[src/rtl/pulse_conditioner.sv]
// Trigger synchronizer, glitch filter and burst-limited pulse shaper for the divider.
// Optional missed-edge counter enabled by defining PULSE_COND_MISS_COUNT_EN.
module pulse_conditioner #(
    parameter int SYNC_STAGES   = 2,
    parameter int FILTER_CYCLES = 3,
    parameter int PULSE_WIDTH   = 4,
    parameter int HOLDOFF_WIDTH = 16,
    parameter int COUNT_WIDTH   = 32
) (
    input  logic                     sample_clock,
    input  logic                     external_reset,
    input  logic                     raw_trigger,
    input  logic                     arm,
    input  logic [COUNT_WIDTH-1:0]   burst_target,
    input  logic [HOLDOFF_WIDTH-1:0] holdoff_cycles,
    output logic                     conditioned_pulse,
    output logic                     divider_enable,
    output logic                     burst_done,
    output logic [COUNT_WIDTH-1:0]   pulse_count
`ifdef PULSE_COND_MISS_COUNT_EN
    ,
    output logic [15:0]              missed_count
`endif
);

    localparam int FW  = $clog2(FILTER_CYCLES + 1);
    localparam int PWW = $clog2(PULSE_WIDTH + 1);

    localparam logic [2:0] IDLE       = 3'd0;
    localparam logic [2:0] ARMED      = 3'd1;
    localparam logic [2:0] PULSE_HIGH = 3'd2;
    localparam logic [2:0] HOLDOFF    = 3'd3;
    localparam logic [2:0] DONE       = 3'd4;

    logic [SYNC_STAGES-1:0]   sync_q, sync_d;
    logic [FW-1:0]            filt_q, filt_d;
    logic [2:0]               state_q, state_d;
    logic [PWW-1:0]           pw_q, pw_d;
    logic [HOLDOFF_WIDTH-1:0] ho_q, ho_d;
    logic [COUNT_WIDTH-1:0]   bt_q, bt_d;
    logic [COUNT_WIDTH-1:0]   cnt_q, cnt_d;
    logic                     done_q, done_d;
    logic                     drop_q, drop_d;
    logic                     sync_out;
    logic                     accept;

    assign sync_out = sync_q[SYNC_STAGES-1];
    assign sync_d   = {sync_q[SYNC_STAGES-2:0], raw_trigger};

    // Count saturates at FILTER_CYCLES so a held-high input is accepted once
    always_comb begin
        filt_d = filt_q;
        if (!sync_out) begin
            filt_d = '0;
        end else if (filt_q != FW'(FILTER_CYCLES)) begin
            filt_d = filt_q + FW'(1);
        end
    end

    assign accept = sync_out && (filt_q == FW'(FILTER_CYCLES - 1));

    always_comb begin
        state_d = state_q;
        pw_d    = pw_q;
        ho_d    = ho_q;
        bt_d    = bt_q;
        cnt_d   = cnt_q;
        done_d  = done_q;
        drop_d  = drop_q;
        unique case (state_q)
            IDLE: begin
                if (arm) begin
                    state_d = ARMED;
                    cnt_d   = '0;
                    done_d  = 1'b0;
                    bt_d    = burst_target;
                end
            end
            ARMED: begin
                if (!arm) begin
                    state_d = IDLE;
                end else if (accept) begin
                    state_d = PULSE_HIGH;
                    pw_d    = '0;
                    drop_d  = 1'b0;
                    if (cnt_q != {COUNT_WIDTH{1'b1}}) begin
                        cnt_d = cnt_q + COUNT_WIDTH'(1);
                    end
                end
            end
            PULSE_HIGH: begin
                pw_d = pw_q + PWW'(1);
                if (!arm) begin
                    drop_d = 1'b1;
                end
                // Width always completes; an arm drop is honoured afterwards
                if (pw_q == PWW'(PULSE_WIDTH - 1)) begin
                    if (drop_q || !arm) begin
                        state_d = IDLE;
                    end else begin
                        state_d = HOLDOFF;
                        ho_d    = holdoff_cycles;
                    end
                end
            end
            HOLDOFF: begin
                if (!arm) begin
                    state_d = IDLE;
                end else if (ho_q <= HOLDOFF_WIDTH'(1)) begin
                    if ((bt_q != '0) && (cnt_q == bt_q)) begin
                        state_d = DONE;
                        done_d  = 1'b1;
                    end else begin
                        state_d = ARMED;
                        bt_d    = burst_target;
                    end
                end else begin
                    ho_d = ho_q - HOLDOFF_WIDTH'(1);
                end
            end
            DONE: begin
                if (!arm) begin
                    state_d = IDLE;
                end
            end
            default: begin
                state_d = IDLE;
            end
        endcase
    end

    always_ff @(posedge sample_clock) begin
        if (external_reset) begin
            sync_q  <= '0;
            filt_q  <= '0;
            state_q <= IDLE;
            pw_q    <= '0;
            ho_q    <= '0;
            bt_q    <= '0;
            cnt_q   <= '0;
            done_q  <= 1'b0;
            drop_q  <= 1'b0;
        end else begin
            sync_q  <= sync_d;
            filt_q  <= filt_d;
            state_q <= state_d;
            pw_q    <= pw_d;
            ho_q    <= ho_d;
            bt_q    <= bt_d;
            cnt_q   <= cnt_d;
            done_q  <= done_d;
            drop_q  <= drop_d;
        end
    end

    assign conditioned_pulse = (state_q == PULSE_HIGH);
    assign divider_enable    = (state_q == ARMED) || (state_q == PULSE_HIGH) ||
                               (state_q == HOLDOFF);
    assign burst_done        = done_q;
    assign pulse_count       = cnt_q;

`ifdef PULSE_COND_MISS_COUNT_EN
    logic [15:0] miss_q, miss_d;

    always_comb begin
        miss_d = miss_q;
        if ((state_q == IDLE) && arm) begin
            miss_d = '0;
        end else if (accept && arm && (miss_q != 16'hFFFF) &&
                     ((state_q == PULSE_HIGH) || (state_q == HOLDOFF))) begin
            miss_d = miss_q + 16'd1;
        end
    end

    always_ff @(posedge sample_clock) begin
        if (external_reset) begin
            miss_q <= '0;
        end else begin
            miss_q <= miss_d;
        end
    end

    assign missed_count = miss_q;
`endif

endmodule

[config.mk]
export PLATFORM = ihp-sg13g2
export DESIGN_NAME = pulse_conditioner
export DESIGN_NICKNAME = d
export VERILOG_FILES = /design/src/rtl/pulse_conditioner.sv
export SDC_FILE = /design/constraint.sdc
export NUM_CORES = 1
export LEC_CHECK = 0
export BUFFER_PORTS_ARGS = -buffer_cell sg13g2_buf_4
export CORE_UTILIZATION = 55
export CTS_BUF_LIST = sg13g2_buf_8
export CTS_CLUSTER_SIZE = 6
export DETAILED_ROUTE_END_ITERATION = 10
export PLACE_DENSITY = 0.78
export SYNTH_ARGS = -nofsm -noshare
export SYNTH_HDL_FRONTEND = slang
export SYNTH_SLANG_ARGS = --single-unit
[constraint.sdc]
create_clock -name sample_clock -period 2.5 [get_ports sample_clock]
set_input_delay 0.25 -clock sample_clock [delete_from_list [all_inputs] [get_ports sample_clock]]
set_output_delay 0.25 -clock sample_clock [all_outputs]
set_load 0.01 [all_outputs]
== Word level (Yosys, flattened, before mapping) ==
Index checks and enable logic that the tools add are counted.
Cells by class
  add/sub/neg operators: 4
  $mul: 0
  div/mod/pow operators: 0
  order comparisons: 1
  equality and inequality tests: 24
  shift operators: 0
  multiplexer cells: 37
  bitwise logic cells: 1
  reduce and logical (&&, ||, !) cells: 20
Operator list (count)
  2-to-1 mux 32 bit: 8
  case mux 32 bit (2 select lines): 2
  2-to-1 mux 16 bit: 4
  adder 32 x 1 -> 32 bit (second input constant): 1
  == test 32 bit: 1
  inequality test 32 bit (second input constant): 1
  case mux 16 bit (2 select lines): 1
  nonzero test 32 bit: 1
  2-to-1 mux 3 bit: 10
  inequality test 2 bit (second input constant): 13
  AND reduction 5 bit: 5
  <= comparator 16 x 1 -> 1 bit (second input constant): 1
  subtractor 16 x 1 -> 16 bit (second input constant): 1
  case mux 3 bit (5 select lines): 1
  == test 3 x 2 -> 1 bit (second input constant): 3
  nonzero test 2 bit: 4
  2-to-1 mux 1 bit: 7
  inequality test 3 bit (second input constant): 2
  case mux 3 bit (2 select lines): 1
  case mux 1 bit (2 select lines): 2
  AND reduction 4 bit: 1
  adder 3 x 1 -> 3 bit (second input constant): 1
  == test 3 x 1 -> 1 bit (second input constant): 1
  == test 3 bit (second input constant): 1
  11 further kinds: 14
Storage, ports and cells
  flip-flop bits (word level): 92
  latch bits: 0
  memory bits (writable): 0
  ROM bits: 0
  output and inout port bits: 35
  memories: 0

== Depth between registers and ports, before layout ==
Gate-level depths: netlist of run 1.
  depth in word-level cells: 6
  depth in mapped cells: 11
  depth with buffers taken out: 6

== Worst setup path after synthesis of run 1 ==
No wires, ideal clock.
  kind: register -> register
  start point: reg cnt_q[14] (netlist: pulse_count[14])
  end point: reg cnt_q[28] (netlist: pulse_count[28])
  setup time: 120 ps
  arrival: 1318 ps
  required time: 2380 ps
  path slack: 1062 ps
  stages on the path, launching flop included: 11
  buffers on the path: 4
  period minus slack after synthesis: 1438 ps
  path through: dfrbpq_1 -> buf_8 -> and4_1 -> buf_8 -> nand4_1 -> nor4_1 -> nand2b_1 -> buf_4 -> buf_4 -> nand3_1 -> nand3_1
On the way
  cells in the longest elaborated chain, start to end: 5
RTL lines
  start: declaration: line 41  | logic [COUNT_WIDTH-1:0] cnt_q, cnt_d;
  start signal: assignment: line 150  | cnt_q <= cnt_d;
  adder 32 x 1 -> 32 bit: line 87  | cnt_d = cnt_q + COUNT_WIDTH'(1);
  2-to-1 mux 32 bit: line 86  | if (cnt_q != {COUNT_WIDTH{1'b1}}) begin
  2-to-1 mux 32 bit: line 82  | end else if (accept) begin
  2-to-1 mux 32 bit: line 80  | if (!arm) begin
  case mux 32 bit (2 select lines): line 70  | unique case (state_q)
Several ways; a longest one is shown, not always the timed one. The select of a mux whose other input is x is not followed.
A chain may end at the register's enable or synchronous reset.

== Worst setup path in the final report of run 1 ==
  start point: reg cnt_q[0] (netlist: pulse_count[0])
  end point: reg bt_q[14]
On the way
  cells in the longest elaborated chain, start to end: 4
RTL lines
  == test 32 bit: line 110  | if ((bt_q != '0) && (cnt_q == bt_q)) begin
  logical AND 1 bit: line 110
  inequality test 2 bit (no source line)
  AND reduction 5 bit (no source line)
  end signal: assignment: line 149  | bt_q <= bt_d;
  end: declaration: line 40  | logic [COUNT_WIDTH-1:0] bt_q, bt_d;
No other way between the ends.

==> impl_metrics.toml, run 1 <==
[sta]
max_fanout_violation_count = 1
max_slew.worst_pin.slew_ps = 445
timing.final.crit_period_ps = 1970
fin_hold_ws_ps = 173
setup_violations = 0
report.final.slew_viol_count = 0
unrepaired_setup_endpoints_after_global_routing = "false"
fin_worst_skew_ps = 3.37
fmaxAchievable_mhz = 508
final_total_negative_setup_slack_ps = 0
finalCritPeriodShare_pct = 78.7
hold_violations = 0
maxSlewHeadroom_pct = 82.2

[place]
gp_congestion = 0.504
dp.final_hpwl_um = 17600
buffer_ports.inserted = 86

[power_and_ir_drop]
power_leakage_nw = 457
power_frac_clock_pct = 25.7
irDropWorstVdd_uv = 8500
intPower_mw = 2.78
net_switching_fraction_of_the_power_pct = 18.2
power_frac_seq_pct = 62.2
reported_net_switching_power_uw = 617
p_comb_share_pct = 12.1
power_per_cell_area_nw_per_um2 = 268
p_total_mw = 3.39

[critical_path]
crit_fanout = 8
regToRegEndpoint = "bt_q[14]"
worst-r2r-setup-slack_ps = 530
crit_path_start = "pulse_count[0]"
worstSetupEndpointType = "flop"
worstReg2RegStart = "pulse_count[0]"
crit_end = "bt_q[14]"
critical_path_class = "flop to flop"
setup.worst_path.start_class = "flop"
worst_ep_required_time_ps = 2610
worst-r2r-cell-count = 8
worst_ep_arrival_time_ps = 2080

[synthesis]
seq_area_frac_synth_pct = 42.4
ys_ff_latch = 92
avgSynthCellArea_sq_um = 15.3
mappedNetlistArea_sq_um = 10600
yosysWarningCount = 1
syn_inst = 696
post_synth_cell_types = 35
yosys_most_used_dff = "sg13g2_dfrbpq_1"

[final_layout]
nFillCells = 931
nNetsFinal = 928
layout-area-overhead-vs-synth_pct = 19.1
antennaDiodeCount = 0
post_route_cells_drive_above_1_share_pct = 12.6

[die]
std_cell_rows = 36
initial_utilization_pct = 56.5
core-area_sq_um = 18800
floorplan_die_height_um = 174
floorplan.die_area_sq_um = 30300
die_w_um = 174
well_tap_count = 0
num_io_pins = 87

[routing]
postRouteAntennaNets = 0
detail_route.drc_violations = 0
wire_per_inst_um = 25.1
routed-via-count = 5471
drt_pre_antenna_iters = 5
postRouteWirelength_um = 22000
via_per_inst = 6.23
initialDrtViolationCount = 352

[run_status]
outcome = "finished with violations"
failed_checks = "max-fanout violations"

[clock_tree]
cts.repair.resized = 0
cts.repair_timing.setup_buffer_count = 0
cts_buffers = 17
clock_sink_count = 92
clk_root_buffer_cell = "sg13g2_buf_8"
htree_num_levels = 4
clk_pin_slew_worst_setup_hold_paths_ps = 30
hold_buffers = 0
maximum_number_of_buffers_from_clock_root_to_sink = 2
tritoncts = "done"
worstSkewPairLatency_ps = 230

[global_route]
wire_length_of_the_first_global_routing_pass_um = 34800
groute.usage.overall_pct = 9.88
via_count_of_the_first_global_routing_pass = 5354
maximum_number_of_pins_on_one_net_before_global_route_repair = 17
globalRouteOverflowTotal = 0
grt_antenna_before_repair = 0

[min_path]
hold_path_class = "input pin to flop"

[flow_run]
max_cap_viol_count = 0
[through the flow]
stage               util, %  std cells  worst slack, ps  area [sq um]
floorplan                 -        787             1060         11300
CTS                    67.3        878              536         12700
global placement       65.0        857              583         12200
finish                 67.3        878              531         12700
global route           67.3        878              380         12700
detailed placement     65.0        857              549         12200
[worst min-delay path by stage]
stage | from | slack, ps | cells after the start | to
after floorplan | sync_q[0] | 250 | 1 | sync_q[1]
after global placement | sync_q[0] | 260 | 1 | sync_q[1]
after detailed placement | sync_q[0] | 260 | 1 | sync_q[1]
after CTS | raw_trigger | 160 | 2 | sync_q[0]
after global routing | raw_trigger | 150 | 2 | sync_q[0]
final | raw_trigger | 170 | 2 | sync_q[0]
[flip-flops by register name, summed over array words and instances (netlist names)]
register,count
bt_q,32
pulse_count,32
ho_q,16
pw_q,3
state_q,3
filt_q,2
sync_q,2
burst_done,1
drop_q,1
[placed cells by master, fill, tap and decap left out, types with 3 or more instances in the layout]
master,n
sg13g2_inv_1,30
sg13g2_tiehi,92
sg13g2_nor3_1,15
sg13g2_or4_1,3
sg13g2_or3_1,3
sg13g2_buf_8,17
sg13g2_nand3b_1,9
sg13g2_a22oi_1,9
sg13g2_nand3_1,22
sg13g2_a21o_1,7
sg13g2_o21ai_1,63
sg13g2_mux2_1,37
sg13g2_nor4_1,23
sg13g2_a21oi_1,56
sg13g2_or2_1,5
sg13g2_and2_1,15
sg13g2_nand2b_1,12
sg13g2_buf_4,86
sg13g2_buf_1,41
sg13g2_xor2_1,32
sg13g2_and3_1,8
sg13g2_nand4_1,22
sg13g2_nor2b_1,72
sg13g2_a221oi_1,3
sg13g2_and4_1,5
sg13g2_nand2_1,40
sg13g2_dfrbpq_1,92
sg13g2_nor3_2,3
sg13g2_nor2_1,50
[power groups by stage]
stage | Clock [mW] | Combinational (mW) | Sequential (mW)
global placement | 0 | 0.394 | 2.13
CTS | 0.889 | 0.403 | 2.11
finish | 0.874 | 0.409 | 2.11
global route | 0.945 | 0.448 | 2.12
detailed placement | 0 | 0.402 | 2.13
floorplan | 0 | 0.308 | 2.11
[cells in the mapped netlist, types with 23 or more instances]
master           instances  share of area, %
sg13g2_a21oi_1          56               4.8
sg13g2_buf_1            28               1.9
sg13g2_dfrbpq_1         92                42
sg13g2_inv_1            26               1.3
sg13g2_mux2_1           37               6.3
sg13g2_nand2_1          40               2.7
sg13g2_nor2_1           50               3.4
sg13g2_nor2b_1          72               6.1
sg13g2_nor4_1           23               2.4
sg13g2_o21ai_1          63               5.4
sg13g2_xor2_1           32               4.4
[kinds of logic (layout without fill, tap and decap cells)]
family / count (synthesis) / in the layout / share of synthesized area (%)
and+or+nand+nor: 310 / 310 / 27.2
muxes: 37 / 37 / 6.32
other: 1 / 92 / 0.0683
DFF: 92 / 92 / 42.4
xor gates and xnor gates: 33 / 33 / 4.51
buffers and inverters: 84 / 175 / 7.04
AOI/OAI and AO/OA: 139 / 139 / 12.5
[critical path, stage by stage (launching register included)]
cell and delay, ps:
sg13g2_dfrbpq_1 300, sg13g2_xor2_1 160, sg13g2_nor4_1 220, sg13g2_nand4_1 160, sg13g2_nor3_1 250, sg13g2_a21oi_2 210
sg13g2_buf_2 180, sg13g2_buf_1 200, sg13g2_mux2_1 180
[cell type report]
| type | instances | area, sq um | area share (%) |
|---|---|---|---|
| multi-input combinational | 519 | 5360 | 42.4 |
| sequential | 92 | 4510 | 35.6 |
| timing repair buffer | 128 | 1550 | 12.3 |
| tie | 92 | 668 | 5.28 |
| clock buffer | 17 | 401 | 3.17 |
| inverter | 26 | 142 | 1.12 |
| clock inverter | 4 | 21.8 | 0.172 |
[metal layers]
| metal | global-route usage (%) | wire (um) |
|---|---|---|
| Metal2 | 24.1 | 10600 |
| Metal3 | 15.9 | 10200 |
| Metal5 | 0 | 20 |
| Metal4 | 0.446 | 1170 |
No activity file was read; power rests on OpenSTA's default activity.
==> run 2: changes to the inputs <==
- clock period: 2.5 -> 2 ns (I/O delays scaled with it)
==> run 2 against run 1 <==
  * The flow still finishes with violations (max-fanout violations)
  * Combinational power rose by 26%
  * Total power rose by 25%
  * Via count fell by 1.9%
  * Critical endpoint is now bt_q[18]
==> impl_metrics.toml, run 2 (synthesis gave the netlist of run 1 again) <==
[sta]
maxSlewHeadroom_pct = 82.7
setup_violations = 0
max_slew.worst_pin.slew_ps = 435
max_fanout_violation_count = 1
fin_hold_ws_ps = 121
fmaxAchievable_mhz = 565
hold_violations = 0
fin_worst_skew_ps = 4.96
unrepaired_setup_endpoints_after_global_routing = "false"
report.final.slew_viol_count = 0
final_total_negative_setup_slack_ps = 0
timing.final.crit_period_ps = 1770
finalCritPeriodShare_pct = 88.5

[critical_path]
critical_path.top_delay_family = "simple AND/OR/NAND/NOR gates"
worst_ep_required_time_ps = 2110
critical_path.max_stage_delay_ps = 290
crit_path_start = "pulse_count[1]"
setup.worst_path.start_class = "flop"
slowest_stage_cell_on_the_critical_path = "sg13g2_dfrbpq_1"
worst_ep_arrival_time_ps = 1880
worstReg2RegStart = "pulse_count[1]"
crit_fanout = 8
cp_num_buf_inv = 1
critical_path.cell_chain = "xor2_1 -> nor4_1 -> nand4_1 -> nor3_1 -> a21oi_2 -> buf_2 -> mux2_1"
critical_path_class = "flop to flop"
worstSetupEndpointType = "flop"

[clock_tree]
cts_buffers = 17
hold_buffers = 0
cts.repair.resized = 0
clock_sink_count = 92
tritoncts = "done"
worstSkewPairLatency_ps = 230
clk_pin_slew_worst_setup_hold_paths_ps = 30
clk_root_buffer_cell = "sg13g2_buf_8"
maximum_number_of_buffers_from_clock_root_to_sink = 2
cts.repair_timing.setup_buffer_count = 0
htree_num_levels = 4

[global_route]
grt_antenna_before_repair = 0
maximum_number_of_pins_on_one_net_before_global_route_repair = 17
wire_length_of_the_first_global_routing_pass_um = 36000
globalRouteOverflowTotal = 0
groute.usage.overall_pct = 10.3
via_count_of_the_first_global_routing_pass = 5456

[final_layout]
layout-area-overhead-vs-synth_pct = 19.8
final_cells = 886
nNetsFinal = 936
mostFrequentLayoutCells = "sg13g2_dfrbpq_1, sg13g2_tiehi, sg13g2_buf_4, sg13g2_nor2b_1, sg13g2_o21ai_1"
antennaDiodeCount = 0
seqCellArea_sq_um = 4510
nFillCells = 958
multi_input_area_sq_um = 5360
post_route_cells_drive_above_1_share_pct = 13.0

[die]
well_tap_count = 0
floorplan_die_height_um = 174
floorplan.die_area_sq_um = 30300
std_cell_rows = 36
die_w_um = 174
core-area_sq_um = 18800
num_io_pins = 87
initial_utilization_pct = 56.5

[power_and_ir_drop]
power_leakage_nw = 450
power_per_cell_area_nw_per_um2 = 333
irDropWorstVdd_uv = 3930

[run_status]
outcome = "finished with violations"
failed_checks = "max-fanout violations"

[place]
placed_cells = 865
buffer_ports.inserted = 86
dp.final_hpwl_um = 17800
gp_congestion = 0.508

[routing]
drt_pre_antenna_iters = 5
postRouteWirelength_um = 22300
detail_route.drc_violations = 0
initialDrtViolationCount = 313
via_per_inst = 6.06
postRouteAntennaNets = 0
routed-via-count = 5367
wire_per_inst_um = 25.2

[min_path]
hold_path_class = "input pin to flop"
min_from = "raw_trigger"

[flow_run]
max_cap_viol_count = 0
[run 2: per-layer routing]
layer	GRT usage [%]	share of wire, %	vias to the layer above	wire length, um
Metal5	0	0.16	-	35
Metal4	0.625	5.1	7	1140
Metal3	16.2	45	192	10000
Metal2	25.3	50	2406	11100
Metal1	-	-	2762	-
[run 2: final cells by class]
type                    count  share of cell area, %
clock buffers              17                   3.15
inverters                  26                   1.11
repair buffers            136                   12.8
flip-flops and latches     92                   35.4
clock inverters             4                  0.171
multi-input cells         519                   42.1
tie cells                  92                   5.25
[run 2: worst paths after layout]
kind | end | slack [ps] | cells past startpoint
hold / removal | sync_q[0] | 120 | 2
hold reg to reg | sync_q[1] | 280 | 1
setup / recovery | bt_q[18] | 230 | 7
setup reg to reg | bt_q[18] | 230 | 7
[run 2: power by group]
part / internal [mW] / switching, mW / total, mW
registers: 2.59 / 0.0504 / 2.64
clock network: 0.625 / 0.458 / 1.08
logic: 0.261 / 0.256 / 0.516
[run 2: through the flow]
stage | total power, mW | util (%) | area [sq um] | setup slack, ps
finish | 4.24 | 67.6 | 12700 | 229
CTS | 4.25 | 67.6 | 12700 | 205
floorplan | 3.03 | - | 11300 | 562
detailed placement | 3.17 | 65.4 | 12300 | 211
global placement | 3.15 | 65.4 | 12300 | 298
global route | 4.38 | 67.6 | 12700 | 32.8
==> run 3: changes to the inputs <==
--- a/config.mk
+++ b/config.mk
@@ -11,5 +11,5 @@
 export CTS_CLUSTER_SIZE = 6
 export DETAILED_ROUTE_END_ITERATION = 10
-export PLACE_DENSITY = 0.78
+export PLACE_DENSITY = 0.76
 export SYNTH_ARGS = -nofsm -noshare
 export SYNTH_HDL_FRONTEND = slang
==> constraint.sdc (replaced) <==
create_clock -name sample_clock -period 2 [get_ports sample_clock]
set_input_delay 0.6 -clock sample_clock [delete_from_list [all_inputs] [get_ports sample_clock]]
set_output_delay 0.6 -clock sample_clock [all_outputs]
set_load 0.01 [all_outputs]
==> run 3 against run 2 <==
  * Critical path depth is the same
  * Largest power group unchanged
  * Die area is the same
  * Fmax grew 1.3%
  * Sequential cell count is the same
  * Wire length is essentially flat
  * Cell count grew 0.11%
  * Sequential power is essentially flat
  * The run still ends with max-fanout violations unresolved
  * Via count grew 2.4%
  * Combinational power grew 4.3%
  * Largest cell class unchanged
  * Hold slack gained 150 ps
  * Clock skew is essentially flat
==> impl_metrics.toml, run 3 (synthesis gave the netlist of run 1 again) <==
[routing]
drt_pre_antenna_iters = 4
metal3WireLength_um = 10100
routed-via-count = 5494
wire_per_inst_um = 25.1
metal4_wirelength_um = 1230
detail_route.drc_violations = 0
initialDrtViolationCount = 314
via_per_inst = 6.19
wl_metal2_um = 11000
postRouteWirelength_um = 22300
postRouteAntennaNets = 0

[final_layout]
nNetsFinal = 937
mostFrequentLayoutCells = "sg13g2_dfrbpq_1, sg13g2_tiehi, sg13g2_buf_4, sg13g2_nor2b_1, sg13g2_o21ai_1"
layout-area-overhead-vs-synth_pct = 20.6
post_route_cells_drive_above_1_share_pct = 13.5
antennaDiodeCount = 0
final_cells = 887
design_area_sq_um = 12800

[global_route]
maximum_number_of_pins_on_one_net_before_global_route_repair = 17
wire_length_of_the_first_global_routing_pass_um = 35500
via_count_of_the_first_global_routing_pass = 5333
globalRouteOverflowTotal = 0
groute.usage.overall_pct = 10.2
grt_antenna_before_repair = 0

[die]
core-area_sq_um = 18800
initial_utilization_pct = 56.5
floorplan_die_height_um = 174
die_w_um = 174
well_tap_count = 0
num_io_pins = 87
floorplan.die_area_sq_um = 30300
std_cell_rows = 36

[min_path]
hold-path-cell-count = 1
hold_path_class = "flop to flop"
hold_path_end = "sync_q[1]"
min_from = "sync_q[0]"

[sta]
max_fanout_violation_count = 1
fmaxAchievable_mhz = 572
maxSlewHeadroom_pct = 85.5
final_total_negative_setup_slack_ps = 0
report.final.slew_viol_count = 0
max_slew.worst_pin.slew_ps = 364
fin_worst_skew_ps = 4.97
hold_violations = 0
fin_hold_ws_ps = 268
finalCritPeriodShare_pct = 87.4
unrepaired_setup_endpoints_after_global_routing = "false"
setup_violations = 0
timing.final.crit_period_ps = 1750

[power_and_ir_drop]
net_switching_fraction_of_the_power_pct = 18.1
p_comb_share_pct = 12.6
power_frac_seq_pct = 61.9
power_leakage_nw = 447
intPower_mw = 3.49
power_frac_clock_pct = 25.5
power_per_cell_area_nw_per_um2 = 333
irDropWorstVdd_uv = 5260
reported_net_switching_power_uw = 774
p_total_mw = 4.27

[critical_path]
worst-r2r-cell-count = 7
worstReg2RegStart = "pulse_count[1]"
slowest_stage_cell_on_the_critical_path = "sg13g2_dfrbpq_1"
critical_path.cell_chain = "xor2_1 -> nor4_1 -> nand4_1 -> nor3_1 -> a21oi_2 -> buf_8 -> mux2_1"
critical_path_class = "flop to flop"
crit_fanout = 8
cp_num_buf_inv = 1
regToRegEndpoint = "bt_q[9]"
worst-r2r-setup-slack_ps = 250
critical_path.top_delay_family = "simple AND/OR/NAND/NOR gates"
worst_ep_arrival_time_ps = 1860
critical_path.max_stage_delay_ps = 290
worst_ep_required_time_ps = 2110
setup.worst_path.start_class = "flop"
worstSetupEndpointType = "flop"

[place]
gp_congestion = 0.521
dpl-instance-area_sq_um = 12400
placed_cells = 866
dp.final_hpwl_um = 17900
buffer_ports.inserted = 86

[clock_tree]
clk_pin_slew_worst_setup_hold_paths_ps = 30
hold_buffers = 0
tritoncts = "done"
worstSkewPairLatency_ps = 230
clk_root_buffer_cell = "sg13g2_buf_8"
cts.repair.resized = 0
cts.repair_timing.setup_buffer_count = 0
maximum_number_of_buffers_from_clock_root_to_sink = 2
cts_buffers = 17
htree_num_levels = 4
clock_sink_count = 92

[flow_run]
max_cap_viol_count = 0

[run_status]
outcome = "finished with violations"
failed_checks = "max-fanout violations"
## run 3: cell count changes in the layout (fill, tap and decap cells not counted), sizes merged
cell,previous run,this run
buf,153,154
## run 3: cell type report
cell class / instances / area, sq um
Tie cell: 92 / 668
Multi-Input combinational cell: 519 / 5360
Clock inverter: 4 / 21.8
Timing Repair Buffer: 137 / 1710
Sequential cell: 92 / 4510
Fill cell: 945 / 6000
Clock buffer: 17 / 401
Inverter: 26 / 142
## run 3: how the worst max path moves through the flow
stage / cells after the start / end / startpoint / slack (ps)
6_report: 7 / bt_q[9] / pulse_count[1] / 250
5_1_grt: 7 / bt_q[9] / pulse_count[7] / 90
4_1_cts: 5 / conditioned_pulse / state_q[0] / 280
3_5_place_dp: 7 / pulse_count[21] / arm / 260
3_3_place_gp: 7 / bt_q[13] / pulse_count[1] / 310
2_1_floorplan: 7 / pulse_count[12] / arm / 410
## run 3: stage by stage
stage	util, %	setup WS (ps)
floorplan	-	410
global placement	65.8	313
detailed placement	65.8	262
CTS	68.1	275
global route	68.1	91.2
finish	68.1	253
## run 3: worst reg2reg max path, stage by stage (launching register included)
cell and delay (ps):
sg13g2_dfrbpq_1 290, sg13g2_xor2_1 130, sg13g2_nor4_1 210, sg13g2_nand4_1 150
sg13g2_nor3_1 280, sg13g2_a21oi_2 270, sg13g2_buf_8 150, sg13g2_mux2_1 140
## run 3: per-layer routing
layer	vias to the layer above	part of all wire [%]	track usage [%]
Metal2	2464	49	25.4
Metal3	257	45	16.0
Metal5	-	0.28	0
Metal4	10	5.5	0.238
Metal1	2763	-	-
## run 3: power groups by stage
stage	combinational (mW)	sequential (mW)	clock, mW
2_1_floorplan	0.385	2.64	0
3_3_place_gp	0.514	2.66	0
3_5_place_dp	0.528	2.66	0
4_1_cts	0.531	2.64	1.11
5_1_grt	0.589	2.65	1.18
6_report	0.538	2.64	1.09
